## src/rtl/mips_pkg.sv

```systemverilog
// Shared definitions for the MIPS pipeline control blocks.
package mips_pkg;

  // Comparator operand source selects
  localparam logic [1:0] FWD_RF    = 2'b00;  // register file read value
  localparam logic [1:0] FWD_EXMEM = 2'b01;  // ALU result held in EX/MEM

  // Branch controller states
  typedef enum logic {
    IDLE  = 1'b0,
    STALL = 1'b1
  } brState_t;

endpackage

```

## src/rtl/branch_hazard_detect.sv

```systemverilog
// Combinational hazard check for the ID-stage branch operands: how many
// stall cycles are needed and which comparator inputs take the EX/MEM value.
module branch_hazard_detect
  import mips_pkg::*;
#(
  parameter int REG_ADDR_W = 5
) (
  input  logic [REG_ADDR_W-1:0] idRs,
  input  logic [REG_ADDR_W-1:0] idRt,
  input  logic                  exRegWrite,
  input  logic                  exMemRead,
  input  logic [REG_ADDR_W-1:0] exRd,
  input  logic                  memRegWrite,
  input  logic                  memMemRead,
  input  logic [REG_ADDR_W-1:0] memRd,
  output logic [1:0]            need,
  output logic [1:0]            fwdASel,
  output logic [1:0]            fwdBSel
);

  logic exHit;
  logic memHit;
  logic memAluToRs;
  logic memAluToRt;

  // Producer matches; register 0 is hard-wired and never a dependency
  always_comb begin
    exHit      = exRegWrite && (exRd != '0) && ((exRd == idRs) || (exRd == idRt));
    memHit     = memRegWrite && (memRd != '0) && ((memRd == idRs) || (memRd == idRt));
    memAluToRs = memRegWrite && !memMemRead && (memRd != '0) && (memRd == idRs);
    memAluToRt = memRegWrite && !memMemRead && (memRd != '0) && (memRd == idRt);
  end

  // Stall requirement (largest wins) and forwarding selects. A result in EX
  // is not yet in EX/MEM and a load in MEM has no data yet, so both stall;
  // only a MEM-stage ALU result can be forwarded to the comparator.
  always_comb begin
    need = 2'd0;
    if (exHit && exMemRead) begin
      need = 2'd2;
    end else if (exHit || (memHit && memMemRead)) begin
      need = 2'd1;
    end
    fwdASel = memAluToRs ? FWD_EXMEM : FWD_RF;
    fwdBSel = memAluToRt ? FWD_EXMEM : FWD_RF;
  end

endmodule

```

## src/rtl/branch_resolve_unit.sv

```systemverilog
// ID-stage branch controller: stalls on operand hazards, resolves beq/bne
// into pc_src / flush_ifid, and counts resolved and taken branches.
module branch_resolve_unit
  import mips_pkg::*;
#(
  parameter int REG_ADDR_W = 5,
  parameter int CNT_W      = 16
) (
  input  logic                  clk,
  input  logic                  rst_n,
  input  logic                  id_valid,
  input  logic                  id_is_beq,
  input  logic                  id_is_bne,
  input  logic [REG_ADDR_W-1:0] id_rs,
  input  logic [REG_ADDR_W-1:0] id_rt,
  input  logic                  ex_reg_write,
  input  logic                  ex_mem_read,
  input  logic [REG_ADDR_W-1:0] ex_rd,
  input  logic                  mem_reg_write,
  input  logic                  mem_mem_read,
  input  logic [REG_ADDR_W-1:0] mem_rd,
  input  logic                  if_equal,
  output logic [1:0]            fwd_a_sel,
  output logic [1:0]            fwd_b_sel,
  output logic                  stall,
  output logic                  flush_ifid,
  output logic                  pc_src,
  output logic [CNT_W-1:0]      branch_cnt,
  output logic [CNT_W-1:0]      taken_cnt
);

  brState_t   stateReg, stateNext;
  logic [1:0] stallCntReg, stallCntNext;
  logic [1:0] need;
  logic [1:0] fwdA, fwdB;
  logic       br;
  logic       taken;
  logic       resolve;
  logic       stallInt, flushInt, pcSrcInt;
  logic [CNT_W-1:0] branchCntReg, takenCntReg;

  branch_hazard_detect #(
    .REG_ADDR_W(REG_ADDR_W)
  ) hazardDetect (
    .idRs       (id_rs),
    .idRt       (id_rt),
    .exRegWrite (ex_reg_write),
    .exMemRead  (ex_mem_read),
    .exRd       (ex_rd),
    .memRegWrite(mem_reg_write),
    .memMemRead (mem_mem_read),
    .memRd      (mem_rd),
    .need       (need),
    .fwdASel    (fwdA),
    .fwdBSel    (fwdB)
  );

  // Branch decode; beq wins if both type bits are set
  always_comb begin
    br    = id_valid && (id_is_beq || id_is_bne);
    taken = id_is_beq ? if_equal : !if_equal;
  end

  // Next-state and output decode. A branch is resolved only from IDLE with
  // no outstanding hazard; otherwise the front end is held.
  always_comb begin
    stateNext    = stateReg;
    stallCntNext = stallCntReg;
    stallInt     = 1'b0;
    flushInt     = 1'b0;
    pcSrcInt     = 1'b0;
    resolve      = 1'b0;
    case (stateReg)
      IDLE: begin
        if (br) begin
          if (need == 2'd0) begin
            resolve  = 1'b1;
            pcSrcInt = taken;
            flushInt = taken;
          end else begin
            stallInt     = 1'b1;
            stallCntNext = need - 2'd1;
            if (need == 2'd2) begin
              stateNext = STALL;
            end
          end
        end
      end
      STALL: begin
        // The last remaining stall cycle hands back to IDLE so the branch is
        // re-checked on the very next cycle with no dead cycle in between.
        if (stallCntReg != 2'd0) begin
          stallInt     = 1'b1;
          stallCntNext = stallCntReg - 2'd1;
        end
        if (stallCntReg <= 2'd1) begin
          stateNext = IDLE;
        end
      end
      default: begin
        stateNext    = IDLE;
        stallCntNext = 2'd0;
      end
    endcase
  end

  // Control outputs are forced low while reset is held
  always_comb begin
    stall      = rst_n && stallInt;
    flush_ifid = rst_n && flushInt;
    pc_src     = rst_n && pcSrcInt;
    fwd_a_sel  = (rst_n && br) ? fwdA : FWD_RF;
    fwd_b_sel  = (rst_n && br) ? fwdB : FWD_RF;
    branch_cnt = branchCntReg;
    taken_cnt  = takenCntReg;
  end

  // FSM state and stall countdown
  always_ff @(posedge clk or negedge rst_n) begin
    if (!rst_n) begin
      stateReg    <= IDLE;
      stallCntReg <= 2'd0;
    end else begin
      stateReg    <= stateNext;
      stallCntReg <= stallCntNext;
    end
  end

  // Saturating statistics counters, updated on each resolution
  always_ff @(posedge clk or negedge rst_n) begin
    if (!rst_n) begin
      branchCntReg <= '0;
      takenCntReg  <= '0;
    end else if (resolve) begin
      if (branchCntReg != '1) begin
        branchCntReg <= branchCntReg + 1'b1;
      end
      if (taken && (takenCntReg != '1)) begin
        takenCntReg <= takenCntReg + 1'b1;
      end
    end
  end

endmodule

```

## config.mk

```make
export PLATFORM = ihp-sg13g2
export DESIGN_NAME = branch_resolve_unit
export DESIGN_NICKNAME = d
export VERILOG_FILES = /design/src/rtl/mips_pkg.sv /design/src/rtl/branch_hazard_detect.sv /design/src/rtl/branch_resolve_unit.sv
export SDC_FILE = /design/constraint.sdc
export NUM_CORES = 1
export LEC_CHECK = 0
export BUFFER_PORTS_ARGS = -buffer_cell sg13g2_buf_2
export CORE_MARGIN = 22
export CORE_UTILIZATION = 28
export DETAILED_ROUTE_END_ITERATION = 7
export PLACE_DENSITY = 0.52
export SLEW_MARGIN = 20
export SYNTH_ARGS = -nofsm -noshare
export SYNTH_HDL_FRONTEND = slang
export SYNTH_SLANG_ARGS = --single-unit
```

## constraint.sdc

```tcl
create_clock -name clk -period 1.6 [get_ports clk]
set_clock_uncertainty 0.15 [all_clocks]
set_input_delay 0.32 -clock clk [delete_from_list [all_inputs] [get_ports clk]]
set_output_delay 0.32 -clock clk [all_outputs]
set_load 0.02 [all_outputs]
```

==> PnR_summary.wiki, run 1 <==
{| class="wikitable"
! Metric !! Value
|-
| Status || finished, violations left
|-
| Violations in the final reports || negative setup slack
|-
| Layout area overhead || 41.7%
|-
| Count of clock tree sinks || 35
|-
| Classification of the worst-slack hold path || input pin to flop
|-
| Clock-pin slew on the worst setup and hold paths || 0.04 ns
|-
| Critical Path Source Type || input pin
|-
| Largest stage delay on the critical path || 0.20 ns
|-
| Fraction of layout cells with a size suffix above 1 || 29.5%
|-
| Post-detailed-routing wire length || around 8400 um
|-
| Static leakage || 479 nW
|-
| Last weighted congestion value of the routability-driven placer || 0.501
|-
| Slew at the pin closest to its max-slew limit || roughly 0.22 ns
|-
| Highest Clock Rate || 610 MHz
|-
| Library cell occupying the most area in the post-synthesis netlist || sg13g2_dfrbpq_1
|-
| Mean instance size in the synthesized netlist || between 15 and 20 um^2
|-
| N_taps || 0
|-
| Power density cells || approximately 470 nW/um^2
|-
| Unrepaired setup endpoints after global routing || yes
|-
| Metal4 wire length || about 72 um
|-
| Clock root cell || sg13g2_buf_4
|-
| Number of violations reported at the end of detailed-routing iteration 0 || 43
|-
| Metal2 Wirelength || 4930 um
|-
| Die H || 157 um
|-
| Residual overflow from global routing || 0
|-
| Floorplan die width || ~160 um
|-
| Number of core rows || 29
|-
| Antenna violations before repair || 0
|-
| Post-layout utilization of the core || 41.2%
|-
| Initial core utilization || between 20% and 30%
|-
| Diodes inserted || 0
|-
| Net count reported at finish || 373
|-
| Max-slew headroom at the worst pin || 91.0%
|-
| Start-to-end type of the worst setup path || input pin to primary output
|-
| First-pass iteration count of the detailed router || 4
|-
| Worst setup slack after layout || -0.0405 ns
|-
| Placed cells || between 300 and 400
|-
| Slowest stage cell, crit path || sg13g2_or4_1
|-
| Largest net degree at the start of global routing || 9
|-
| Wire length of the first global-routing pass || 12600 um
|-
| Post-cts hold buffer count || 0
|-
| CTS tree || built
|-
| H-tree level count || 3
|-
| Count of warnings emitted by yosys || 1
|-
| Maximum fanout encountered on the critical timing path || 4
|-
| Global-route total usage across every layer || 4.75%
|-
| I/O pin count || 69
|-
| Crit-path cells || buf_16, or4_1, o21ai_1, a21oi_2, or2_1, nor3_2, buf_2
|-
| Standard cell core area || about 12000 um^2
|-
| Worst Path Required || between 1 and 1.5 ns
|-
| Data arrival time at the worst-slack endpoint || 1.17 ns
|-
| Skew-Pair Late Insertion Delay || between 0.2 and 0.25 ns
|-
| DRT antenna net count || 0
|-
| Distinct cells, synth || 30
|-
| Via density || 5.31
|-
| Top flip-flop cell by instance count after synthesis || sg13g2_dfrbpq_1
|-
| Final min period || ~1.6 ns
|-
| CP bufs+invs || 2
|-
| Share of the clock period used by the worst path || 103%
|-
| Number of buffer cells added on primary ports || 66
|-
| Family with the most delay on the worst path || simple AND/OR/NAND/NOR gates
|-
| Endpoint kind of the worst setup timing path || primary output
|-
| Post-route insts no fill || 346
|-
| Mean routed wirelength per cell || 24.4 um
|-
| Total of endpoints with negative setup slack in the final report || 3
|-
| Total count of max-transition violations in the final report || 0
|-
| Flop and latch count out of synthesis || 35
|-
| Final routed DRC violation total || 0
|-
| Cell types with the largest area share after synthesis || sg13g2_dfrbpq_1, sg13g2_xnor2_1, sg13g2_xor2_1
|-
| Detailed-placement wirelength estimate || between 6000 and 7000 um
|-
| Total power after layout || 2.39 mW
|-
| Max-cap viol count || 0
|-
| Die footprint || 24800 um^2
|-
| Final Hold Fails || 0
|-
| Post-route worst hold slack || between 0.1 and 0.15 ns
|-
| Post-synth top area share || 47.7%
|-
| Total clock buffers created by CTS || 9
|-
| Number of vias in the routed layout || 1837
|-
| Sequential share of the synthesized area || 47.7%
|-
| Number of buffers between clock root and the deepest sink || 2
|-
| Cell count after synthesis || 204
|-
| Vias in the first global route || 1945
|-
| Worst IR drop on VDD || between 6 and 7 mV
|-
| Number of fillers in the final layout || slightly below 800
|-
| Metal3 WL || 3440 um
|-
| Cell area after synthesis || 3600 um^2
|-
| Number of max-fanout violations in the final report || 0
|}
[cells in the mapped netlist, types with 2 or more instances]
library cell,instances
sg13g2_a21oi_1,7
sg13g2_and2_1,2
sg13g2_and3_1,5
sg13g2_and4_1,2
sg13g2_buf_1,3
sg13g2_buf_2,2
sg13g2_dfrbpq_1,35
sg13g2_inv_1,11
sg13g2_mux2_1,4
sg13g2_nand2_1,19
sg13g2_nand2b_1,7
sg13g2_nand3_1,10
sg13g2_nand4_1,8
sg13g2_nor2_1,3
sg13g2_nor3_1,8
sg13g2_nor3_2,4
sg13g2_nor4_1,6
sg13g2_nor4_2,2
sg13g2_o21ai_1,5
sg13g2_or2_1,4
sg13g2_or4_1,3
sg13g2_xnor2_1,26
sg13g2_xor2_1,21
[cells by family after synthesis]
logic type / count (synthesis) / share of synthesized area (%)
AO/OA/AOI/OAI: 14 / 3.78
multiplexers: 4 / 2.02
XOR/XNOR: 47 / 19.0
buffers and inverters: 16 / 2.77
AND/OR/NAND/NOR: 87 / 24.6
flip-flops: 35 / 47.7
other: 1 / 0.202
[final timing paths]
kind	from	end	slack [ns]	cells after the start
max in group asynchronous	rst_n	taken_cnt[11]$_DFFE_PN0P_	0.64	3
min reg2reg	stallCntReg[1]$_DFFE_PN0P_	stallCntReg[1]$_DFFE_PN0P_	0.14	2
max	ex_rd[3]	pc_src	-0.04	7
max reg2reg	taken_cnt[3]$_DFFE_PN0P_	taken_cnt[13]$_DFFE_PN0P_	0.07	7
min	ex_mem_read	stateReg$_DFF_PN0_	0.12	3
min in group asynchronous	rst_n	branch_cnt[6]$_DFFE_PN0P_	0.15	1
[tightest hold or removal path, stage by stage]
cell and delay, ns:
sg13g2_buf_2 0.07, sg13g2_nand3_1 0.04, sg13g2_o21ai_1 0.04
[cell usage in the layout (no fill, tap or decap), types with 5 or more instances in the layout]
cell type         n
sg13g2_nand2b_1   7
sg13g2_xnor2_1   26
sg13g2_xor2_1    21
sg13g2_o21ai_1    5
sg13g2_buf_1     58
sg13g2_nor3_2     8
sg13g2_buf_2     63
sg13g2_nand4_1    8
sg13g2_buf_4     10
sg13g2_dfrbpq_1  35
sg13g2_inv_1     16
sg13g2_nand3_1   10
sg13g2_and3_1     5
sg13g2_nand2_1   19
sg13g2_buf_8      7
sg13g2_a21oi_1    5
[timing repair]
item / CTS / global route
pin swaps: 16 / 17
setup buffers: 9 / 6
endpoints found under the setup margin: 3 / 14
gates resized for setup: 13 / 8
[report_power, final]
group,internal [mW],total [mW],switching [mW]
sequential,1.37,1.42,0.0575
combinational,0.256,0.543,0.287
clock,0.215,0.421,0.205
[routing by layer]
metal   track usage, %  vias to the layer above  part of all wire, %
Metal4           0.152                        0                 0.85
Metal1               -                     1005                    -
Metal2            12.3                      822                   58
Metal5               0                        -                    0
Metal3            7.19                       10                   41
[area by class of cell]
| type | count | area [um^2] | area share (%) |
|---|---|---|---|
| Inverter | 11 | 59.9 | 1.17 |
| Clock buffer | 9 | 131 | 2.56 |
| Multi-Input combinational cell | 152 | 1840 | 36.1 |
| Clock inverter | 5 | 27.2 | 0.534 |
| Tie cell | 2 | 14.5 | 0.285 |
| Timing Repair Buffer | 132 | 1310 | 25.7 |
| Sequential cell | 35 | 1710 | 33.6 |
[state kept, by name, indices dropped and copies added, names as in the netlist]
signal / flops
stateReg: 1
branch_cnt: 16
stallCntReg: 2
taken_cnt: 16
[per-stage QoR]
stage	cell area, um^2	setup TNS (ns)	worst slack, ns
2_1_floorplan	3620	-0.104	-0.104
3_3_place_gp	4580	-1.29	-0.101
3_5_place_dp	4580	-1.79	-0.120
4_1_cts	4970	-0.0390	-0.0172
5_1_grt	5100	-0.355	-0.101
6_report	5100	-0.0915	-0.0405
Note: power is estimated with default switching activity, not from simulation.
==> run 2: changes to the inputs <==
--- a/config.mk
+++ b/config.mk
@@ -9,7 +9,7 @@
 export CORE_MARGIN = 22
 export CORE_UTILIZATION = 28
 export DETAILED_ROUTE_END_ITERATION = 7
-export PLACE_DENSITY = 0.52
+export PLACE_DENSITY = 0.6
 export SLEW_MARGIN = 20
 export SYNTH_ARGS = -nofsm -noshare
 export SYNTH_HDL_FRONTEND = slang
==> constraint.sdc (replaced) <==
create_clock -name clk -period 1.3 [get_ports clk]
set_clock_uncertainty 0.15 [all_clocks]
set_input_delay 0.26 -clock clk [delete_from_list [all_inputs] [get_ports clk]]
set_output_delay 0.26 -clock clk [all_outputs]
set_load 0.02 [all_outputs]
==> PnR_summary.wiki, run 2 (synthesis gave the netlist of run 1 again) <==
{| class="wikitable"
! Metric !! Value
|-
| Worst IR drop on VDD || 20.7 mV (was 6.05 mV)
|-
| Number of buffer cells added on primary ports || 66 (unchanged)
|-
| Critical Path Source Type || input pin (unchanged)
|-
| Total power after layout || 3.11 mW (was 2.39 mW)
|-
| Status || finished, violations left (unchanged)
|-
| Number of max-fanout violations in the final report || 0 (unchanged)
|-
| Multi-input logic area || 1950 um^2 (was 1840 um^2)
|-
| Final min period || 1.58 ns
|-
| Most common cell after layout, fill and taps aside || sg13g2_buf_1 (was sg13g2_buf_2)
|-
| Cell count of the worst reg-to-reg path || 7 (unchanged)
|-
| Share of the clock period used by the worst path || 122%
|-
| Post-cts hold buffer count || 0 (unchanged)
|-
| Global-route total usage across every layer || 5.18% (was 4.75%)
|-
| Start-to-end type of the worst setup path || input pin to primary output (unchanged)
|-
| Standard cell core area || 12400 um^2 (unchanged)
|-
| Largest net degree at the start of global routing || 9 (unchanged)
|-
| Total of endpoints with negative setup slack in the final report || 39 (was 3)
|-
| Unrepaired setup endpoints after global routing || yes (unchanged)
|-
| Total clock buffers created by CTS || 9 (unchanged)
|-
| Max-cap viol count || 0 (unchanged)
|-
| Static leakage || 451 nW (was 479 nW)
|-
| Clock root cell || sg13g2_buf_4 (unchanged)
|-
| Top library cells by usage in the layout, fill and taps aside || sg13g2_buf_1, sg13g2_buf_2, sg13g2_dfrbpq_1, sg13g2_xnor2_1, sg13g2_buf_8 (was sg13g2_buf_2, sg13g2_buf_1, sg13g2_dfrbpq_1, sg13g2_xnor2_1, sg13g2_xor2_1)
|-
| Initial core utilization || 29.1% (unchanged)
|-
| Design area || 5820 um^2 (was 5100 um^2)
|-
| Vias in the first global route || 2200 (was 1945)
|-
| Net count reported at finish || 413 (was 373)
|-
| Floorplan die width || 157 um (unchanged)
|-
| Mean routed wirelength per cell || 23.9 um (was 24.4 um)
|-
| Worst setup slack after layout || -0.284 ns (was -0.0405 ns)
|-
| Placed cells || 351 (was 318)
|-
| H-tree level count || 3 (unchanged)
|-
| Final Hold Fails || 0 (unchanged)
|-
| Slew at the pin closest to its max-slew limit || 0.244 ns (was 0.225 ns)
|-
| Skew-Pair Late Insertion Delay || 0.23 ns (was 0.22 ns)
|-
| I/O pin count || 69 (unchanged)
|-
| Post-route insts no fill || 388 (was 346)
|-
| Number of buffers between clock root and the deepest sink || 2 (unchanged)
|-
| Setup slack at placement || -0.326 ns (was -0.120 ns)
|-
| First-pass iteration count of the detailed router || 4 (unchanged)
|-
| Classification of the worst-slack hold path || input pin to flop (unchanged)
|-
| Post-layout utilization of the core || 47.0% (was 41.2%)
|-
| Worst Path Required || 0.89 ns (was 1.13 ns)
|-
| Via density || 5.19 (was 5.31)
|-
| Post-detailed-routing wire length || 9290 um (was 8440 um)
|-
| Detailed-placement wirelength estimate || 7020 um (was 6700 um)
|-
| Residual overflow from global routing || 0 (unchanged)
|-
| Diodes inserted || 0 (unchanged)
|-
| Number of violations reported at the end of detailed-routing iteration 0 || 71 (was 43)
|-
| Antenna violations before repair || 0 (unchanged)
|-
| Count of clock tree sinks || 35 (unchanged)
|-
| Post-route worst hold slack || 0.0689 ns (was 0.124 ns)
|-
| CTS tree || built (unchanged)
|-
| Die H || 157 um (unchanged)
|-
| Number of core rows || 29 (unchanged)
|-
| Number of fillers in the final layout || 741 (was 794)
|-
| Final routed DRC violation total || 0 (unchanged)
|-
| Wire length of the first global-routing pass || 14000 um (was 12600 um)
|-
| DRT antenna net count || 0 (unchanged)
|-
| Last weighted congestion value of the routability-driven placer || 0.503 (was 0.501)
|-
| Worst Hold Path Cells || 3 (unchanged)
|-
| Clock-pin slew on the worst setup and hold paths || 0.04 ns (about the same)
|-
| Data arrival time at the worst-slack endpoint || 1.17 ns (about the same)
|-
| Endpoint kind of the worst setup timing path || primary output (unchanged)
|-
| Total count of max-transition violations in the final report || 0 (unchanged)
|-
| Fraction of layout cells with a size suffix above 1 || 37.9% (was 29.5%)
|-
| Power density cells || 534 nW/um^2 (was 468 nW/um^2)
|-
| Max-slew headroom at the worst pin || 90.3% (was 91.0%)
|-
| Die footprint || 24800 um^2 (unchanged)
|-
| Highest Clock Rate || 631 MHz
|-
| Sequential cell area in the final layout || 1730 um^2 (was 1710 um^2)
|-
| Placement-stage cell area || 4890 um^2 (was 4580 um^2)
|-
| N_taps || 0 (unchanged)
|-
| Layout area overhead || 61.7% (was 41.7%)
|-
| Final setup TNS || -4.98 ns (was -0.0915 ns)
|-
| Violations in the final reports || negative setup slack (unchanged)
|-
| Maximum fanout encountered on the critical timing path || 3 (was 4)
|-
| Number of vias in the routed layout || 2013 (was 1837)
|}
==> run 2: final cells by class <==
class                           count  share of cell area, %
Tie cell                            2                  0.250
Timing Repair Buffer              172                   32.4
Inverter                           11                   1.03
Multi-Input combinational cell    152                   33.6
Clock buffer                       11                   2.50
Sequential cell                    35                   29.7
Clock inverter                      5                  0.468
==> run 2: layer usage <==
layer	track usage [%]	routed length, um	vias to the layer above	part of all wire, %
Metal1	-	-	1089	-
Metal4	0	52	0	0.56
Metal5	0	0	-	0
Metal3	7.83	3680	16	40
Metal2	13.6	5550	908	60
==> run 2: worst max-delay path, stage by stage <==
cell            delay (ns)
sg13g2_buf_16         0.06
sg13g2_or4_1          0.20
sg13g2_o21ai_1        0.12
sg13g2_a21oi_2        0.07
sg13g2_buf_1          0.08
sg13g2_or2_1          0.11
sg13g2_nor3_2         0.13
sg13g2_buf_2          0.14
==> run 2: report_power, final <==
| part | internal (mW) | total [mW] | switching, mW |
|---|---|---|---|
| logic | 0.401 | 0.805 | 0.404 |
| registers | 1.70 | 1.75 | 0.0472 |
| clock network | 0.282 | 0.550 | 0.267 |
==> run 2: worst paths after layout <==
| kind | start | endpoint | slack [ns] |
|---|---|---|---|
| min | ex_mem_read | stateReg$_DFF_PN0_ | 0.07 |
| max | ex_rd[3] | pc_src | -0.28 |
| max reg2reg | taken_cnt[3]$_DFFE_PN0P_ | taken_cnt[13]$_DFFE_PN0P_ | -0.21 |
| max in group asynchronous | rst_n | branch_cnt[4]$_DFFE_PN0P_ | 0.47 |
| min reg2reg | stallCntReg[1]$_DFFE_PN0P_ | stallCntReg[1]$_DFFE_PN0P_ | 0.15 |
| min in group asynchronous | rst_n | branch_cnt[1]$_DFFE_PN0P_ | 0.19 |
==> run 2: timing repair <==
item / in CTS / in global routing
resized for setup: 37 / 27
pin swaps: 41 / 31
endpoints found under the setup margin: 39 / 40
setup buffers: 22 / 8
==> run 3: changes to the inputs <==
--- a/config.mk
+++ b/config.mk
@@ -5,11 +5,12 @@
 export SDC_FILE = /design/constraint.sdc
 export NUM_CORES = 1
 export LEC_CHECK = 0
+export ABC_AREA = 1
 export BUFFER_PORTS_ARGS = -buffer_cell sg13g2_buf_2
 export CORE_MARGIN = 22
 export CORE_UTILIZATION = 28
 export DETAILED_ROUTE_END_ITERATION = 7
-export PLACE_DENSITY = 0.6
+export PLACE_DENSITY = 0.59
 export SLEW_MARGIN = 20
 export SYNTH_ARGS = -nofsm -noshare
 export SYNTH_HDL_FRONTEND = slang
==> PnR_summary.wiki, run 3 <==
{| class="wikitable"
! Metric !! Value
|-
| Status || finished, violations left (unchanged)
|-
| Violations in the final reports || negative setup slack (unchanged)
|-
| Mean instance size in the synthesized netlist || 13.8 um^2 (was 17.6 um^2)
|-
| Critical Path Source Type || flop (was input pin)
|-
| Top flip-flop cell by instance count after synthesis || sg13g2_dfrbpq_1 (unchanged)
|-
| Classification of the worst-slack hold path || input pin to flop (unchanged)
|-
| Total count of max-transition violations in the final report || 0 (unchanged)
|-
| Final routed DRC violation total || 0 (unchanged)
|-
| Most frequent cell after synthesis || sg13g2_nand2_1 (was sg13g2_dfrbpq_1)
|-
| Setup slack at placement || -0.331 ns (was -0.326 ns)
|-
| Final min period || 1.66 ns (was 1.58 ns)
|-
| Antenna violations before repair || 0 (unchanged)
|-
| Total clock buffers created by CTS || 9 (unchanged)
|-
| Fraction of layout cells with a size suffix above 1 || 34.9% (was 37.9%)
|-
| Share of the synthesized netlist area taken by xor and xnor gates || 11.8% (was 19.0%)
|-
| Max-slew headroom at the worst pin || 90.7% (was 90.3%)
|-
| Static leakage || 550 nW (was 451 nW)
|-
| Post-cts hold buffer count || 0 (unchanged)
|-
| Most numerous cell types in the synthesized netlist || sg13g2_nand2_1, sg13g2_nand3_1, sg13g2_dfrbpq_1 (was sg13g2_dfrbpq_1, sg13g2_xnor2_1, sg13g2_xor2_1)
|-
| Residual overflow from global routing || 0 (unchanged)
|-
| Worst IR drop on VDD || 12.0 mV (was 20.7 mV)
|-
| Distinct cells, synth || 20 (was 30)
|-
| Post-synthesis share of cell area spent on and, or, nand and nor gates || 35.7% (was 24.6%)
|-
| Net count reported at finish || 535 (was 413)
|-
| Clock root cell || sg13g2_buf_4 (unchanged)
|-
| Flop and latch count out of synthesis || 35 (unchanged)
|-
| Top library cells by usage in the layout, fill and taps aside || sg13g2_buf_1, sg13g2_nand2_2, sg13g2_buf_2, sg13g2_nand3_1, sg13g2_inv_1 (was sg13g2_buf_1, sg13g2_buf_2, sg13g2_dfrbpq_1, sg13g2_xnor2_1, sg13g2_buf_8)
|-
| Clock-pin slew on the worst setup and hold paths || 0.04 ns (about the same)
|-
| Die H || 166 um (was 157 um)
|-
| Data arrival time at the worst-slack endpoint || 1.62 ns (was 1.17 ns)
|-
| Detailed-placement wirelength estimate || 7860 um (was 7020 um)
|-
| Number of violations reported at the end of detailed-routing iteration 0 || 144 (was 71)
|-
| Slew at the pin closest to its max-slew limit || 0.234 ns (was 0.244 ns)
|-
| Unrepaired setup endpoints after global routing || yes (unchanged)
|-
| Final Hold Fails || 0 (unchanged)
|-
| H-tree level count || 3 (unchanged)
|-
| Count of warnings emitted by yosys || 1 (unchanged)
|-
| Layout area overhead || 61.4% (was 61.7%)
|-
| Dominant combinational cell family by area after synthesis || simple AND/OR/NAND/NOR gates (unchanged)
|-
| Post-synth top area share || 40.9% (was 47.7%)
|-
| Vias in the first global route || 2683 (was 2200)
|-
| Worst setup slack after layout || -0.361 ns (was -0.284 ns)
|-
| Maximum fanout encountered on the critical timing path || 4 (was 3)
|-
| Number of vias in the routed layout || 2585 (was 2013)
|-
| Wire length of the first global-routing pass || 17600 um (was 14000 um)
|-
| Standard cell core area || 14700 um^2 (was 12400 um^2)
|-
| Post-route insts no fill || 510 (was 388)
|-
| N_taps || 0 (unchanged)
|-
| Global-route total usage across every layer || 5.54% (was 5.18%)
|-
| Max-cap viol count || 0 (unchanged)
|-
| Number of buffers between clock root and the deepest sink || 2 (unchanged)
|-
| Endpoint kind of the worst setup timing path || flop (was primary output)
|-
| Worst Path Required || 1.26 ns (was 0.89 ns)
|-
| Portion of netlist area occupied by mux cells || 0% (was 2.02%)
|-
| Diodes inserted || 0 (unchanged)
|-
| Total of endpoints with negative setup slack in the final report || 37 (was 39)
|-
| I/O pin count || 69 (unchanged)
|-
| Number of max-fanout violations in the final report || 0 (unchanged)
|-
| Via density || 5.07 (was 5.19)
|-
| Most common cell after layout, fill and taps aside || sg13g2_buf_1 (unchanged)
|-
| Cell count after synthesis || 304 (was 204)
|-
| Number of buffer cells added on primary ports || 66 (unchanged)
|-
| Largest net degree at the start of global routing || 9 (unchanged)
|-
| DRT antenna net count || 0 (unchanged)
|-
| Skew-Pair Late Insertion Delay || 0.23 ns (about the same)
|-
| CTS tree || built (unchanged)
|-
| Placed cells || 439 (was 351)
|-
| Count of clock tree sinks || 35 (unchanged)
|-
| Sequential share of the synthesized area || 40.9% (was 47.7%)
|-
| Cell area after synthesis || 4190 um^2 (was 3600 um^2)
|-
| Number of core rows || 32 (was 29)
|-
| Start-to-end type of the worst setup path || flop to flop (was input pin to primary output)
|-
| Share of the clock period used by the worst path || 128% (was 122%)
|-
| Floorplan die width || 166 um (was 157 um)
|-
| Last weighted congestion value of the routability-driven placer || 0.529 (was 0.503)
|-
| Cell types with the largest area share after synthesis || sg13g2_dfrbpq_1, sg13g2_nand2_1, sg13g2_nand3_1 (was sg13g2_dfrbpq_1, sg13g2_xnor2_1, sg13g2_xor2_1)
|-
| Post-synthesis compound-gate area fraction || 4.55% (was 3.78%)
|-
| Power density cells || 464 nW/um^2 (was 534 nW/um^2)
|-
| Mean routed wirelength per cell || 22.2 um (was 23.9 um)
|-
| Library cell occupying the most area in the post-synthesis netlist || sg13g2_dfrbpq_1 (unchanged)
|-
| Highest Clock Rate || 602 MHz (was 631 MHz)
|-
| Post-detailed-routing wire length || 11300 um (was 9290 um)
|-
| Initial core utilization || 28.4% (was 29.1%)
|-
| First-pass iteration count of the detailed router || 4 (unchanged)
|-
| Die footprint || 27700 um^2 (was 24800 um^2)
|}
run 3: cell types whose count changed in the layout (fill, tap and decap cells not counted), sizes merged, moves of 11 or more:
cell / previous run / this run
inv: 16 / 39
nand2: 19 / 81
buf: 183 / 210
nor2b: 1 / 12
nor2: 4 / 18
nand3: 10 / 39
run 3: kinds of logic after synthesis:
family	count (synthesis)
AND/OR/NAND/NOR	169
buffers and inverters	44
flip-flops	35
XOR/XNOR	34
AO/OA/AOI/OAI	21
other	1
run 3: through the flow:
| stage | utilization (%) | total power, mW | cell area, um^2 | hold slack (ns) | TNS [ns] |
|---|---|---|---|---|---|
| CTS | 44.8 | 3.12 | 6610 | 0.0642 | -9.23 |
| floorplan | - | 2.06 | 4250 | 0.107 | -16.32 |
| global route | 45.8 | 3.29 | 6760 | 0.0641 | -15.34 |
| finish | 45.8 | 3.13 | 6760 | 0.0760 | -11.29 |
| global placement | 36.9 | 2.36 | 5440 | 0.120 | -10.09 |
| detailed placement | 36.9 | 2.38 | 5440 | 0.120 | -10.79 |
run 3: worst max-delay path, stage by stage (launching register included):
cell,delay [ns]
sg13g2_dfrbpq_2,0.19
sg13g2_nand2_2,0.06
sg13g2_nor3_2,0.11
sg13g2_nand4_1,0.16
sg13g2_nor3_2,0.11
sg13g2_nand3_1,0.16
sg13g2_nor3_2,0.16
sg13g2_nand3_1,0.10
sg13g2_buf_4,0.10
sg13g2_buf_4,0.09
sg13g2_buf_8,0.08
sg13g2_nand3_1,0.04
sg13g2_nand2_1,0.05
run 3: final cells by class:
class	instances	area (um^2)
Clock inverter	5	27.2
Tie cell	2	14.5
Timing Repair Buffer	199	2310
Sequential cell	35	1730
Clock buffer	11	145
Fill cell	901	7990
Inverter	34	198
Multi-Input combinational cell	224	2340
run 3: final timing paths:
path,from,end,slack [ns],cells after the start
max,taken_cnt[0]$_DFFE_PN0P_,taken_cnt[6]$_DFFE_PN0P_,-0.36,12
min,ex_mem_read,stateReg$_DFF_PN0_,0.08,3
max reg2reg,taken_cnt[0]$_DFFE_PN0P_,taken_cnt[6]$_DFFE_PN0P_,-0.36,12
min reg2reg,stallCntReg[1]$_DFFE_PN0P_,stallCntReg[1]$_DFFE_PN0P_,0.13,1
max in group asynchronous,rst_n,branch_cnt[8]$_DFFE_PN0P_,0.41,3
min in group asynchronous,rst_n,taken_cnt[12]$_DFFE_PN0P_,0.10,1
run 3: per-layer routing:
layer	track usage (%)	routed length (um)	vias up	share of wire, %
Metal5	0	0	-	0
Metal3	7.90	4490	50	40
Metal2	15.1	6590	1134	58
Metal4	0.0649	231	0	2.0
Metal1	-	-	1401	-
run 3: power breakdown:
| part | switching (mW) | internal (mW) |
|---|---|---|
| clock | 0.281 | 0.282 |
| sequential | 0.0422 | 1.63 |
| combinational | 0.441 | 0.458 |
| total | 0.765 | 2.37 |
run 3: what timing repair did:
item / 4_1_cts / 5_1_grt
pin swaps: 63 / 29
resized for setup: 65 / 19
setup buffers: 57 / 8
endpoints found under the setup margin: 37 / 38
cloned: 0 / 0
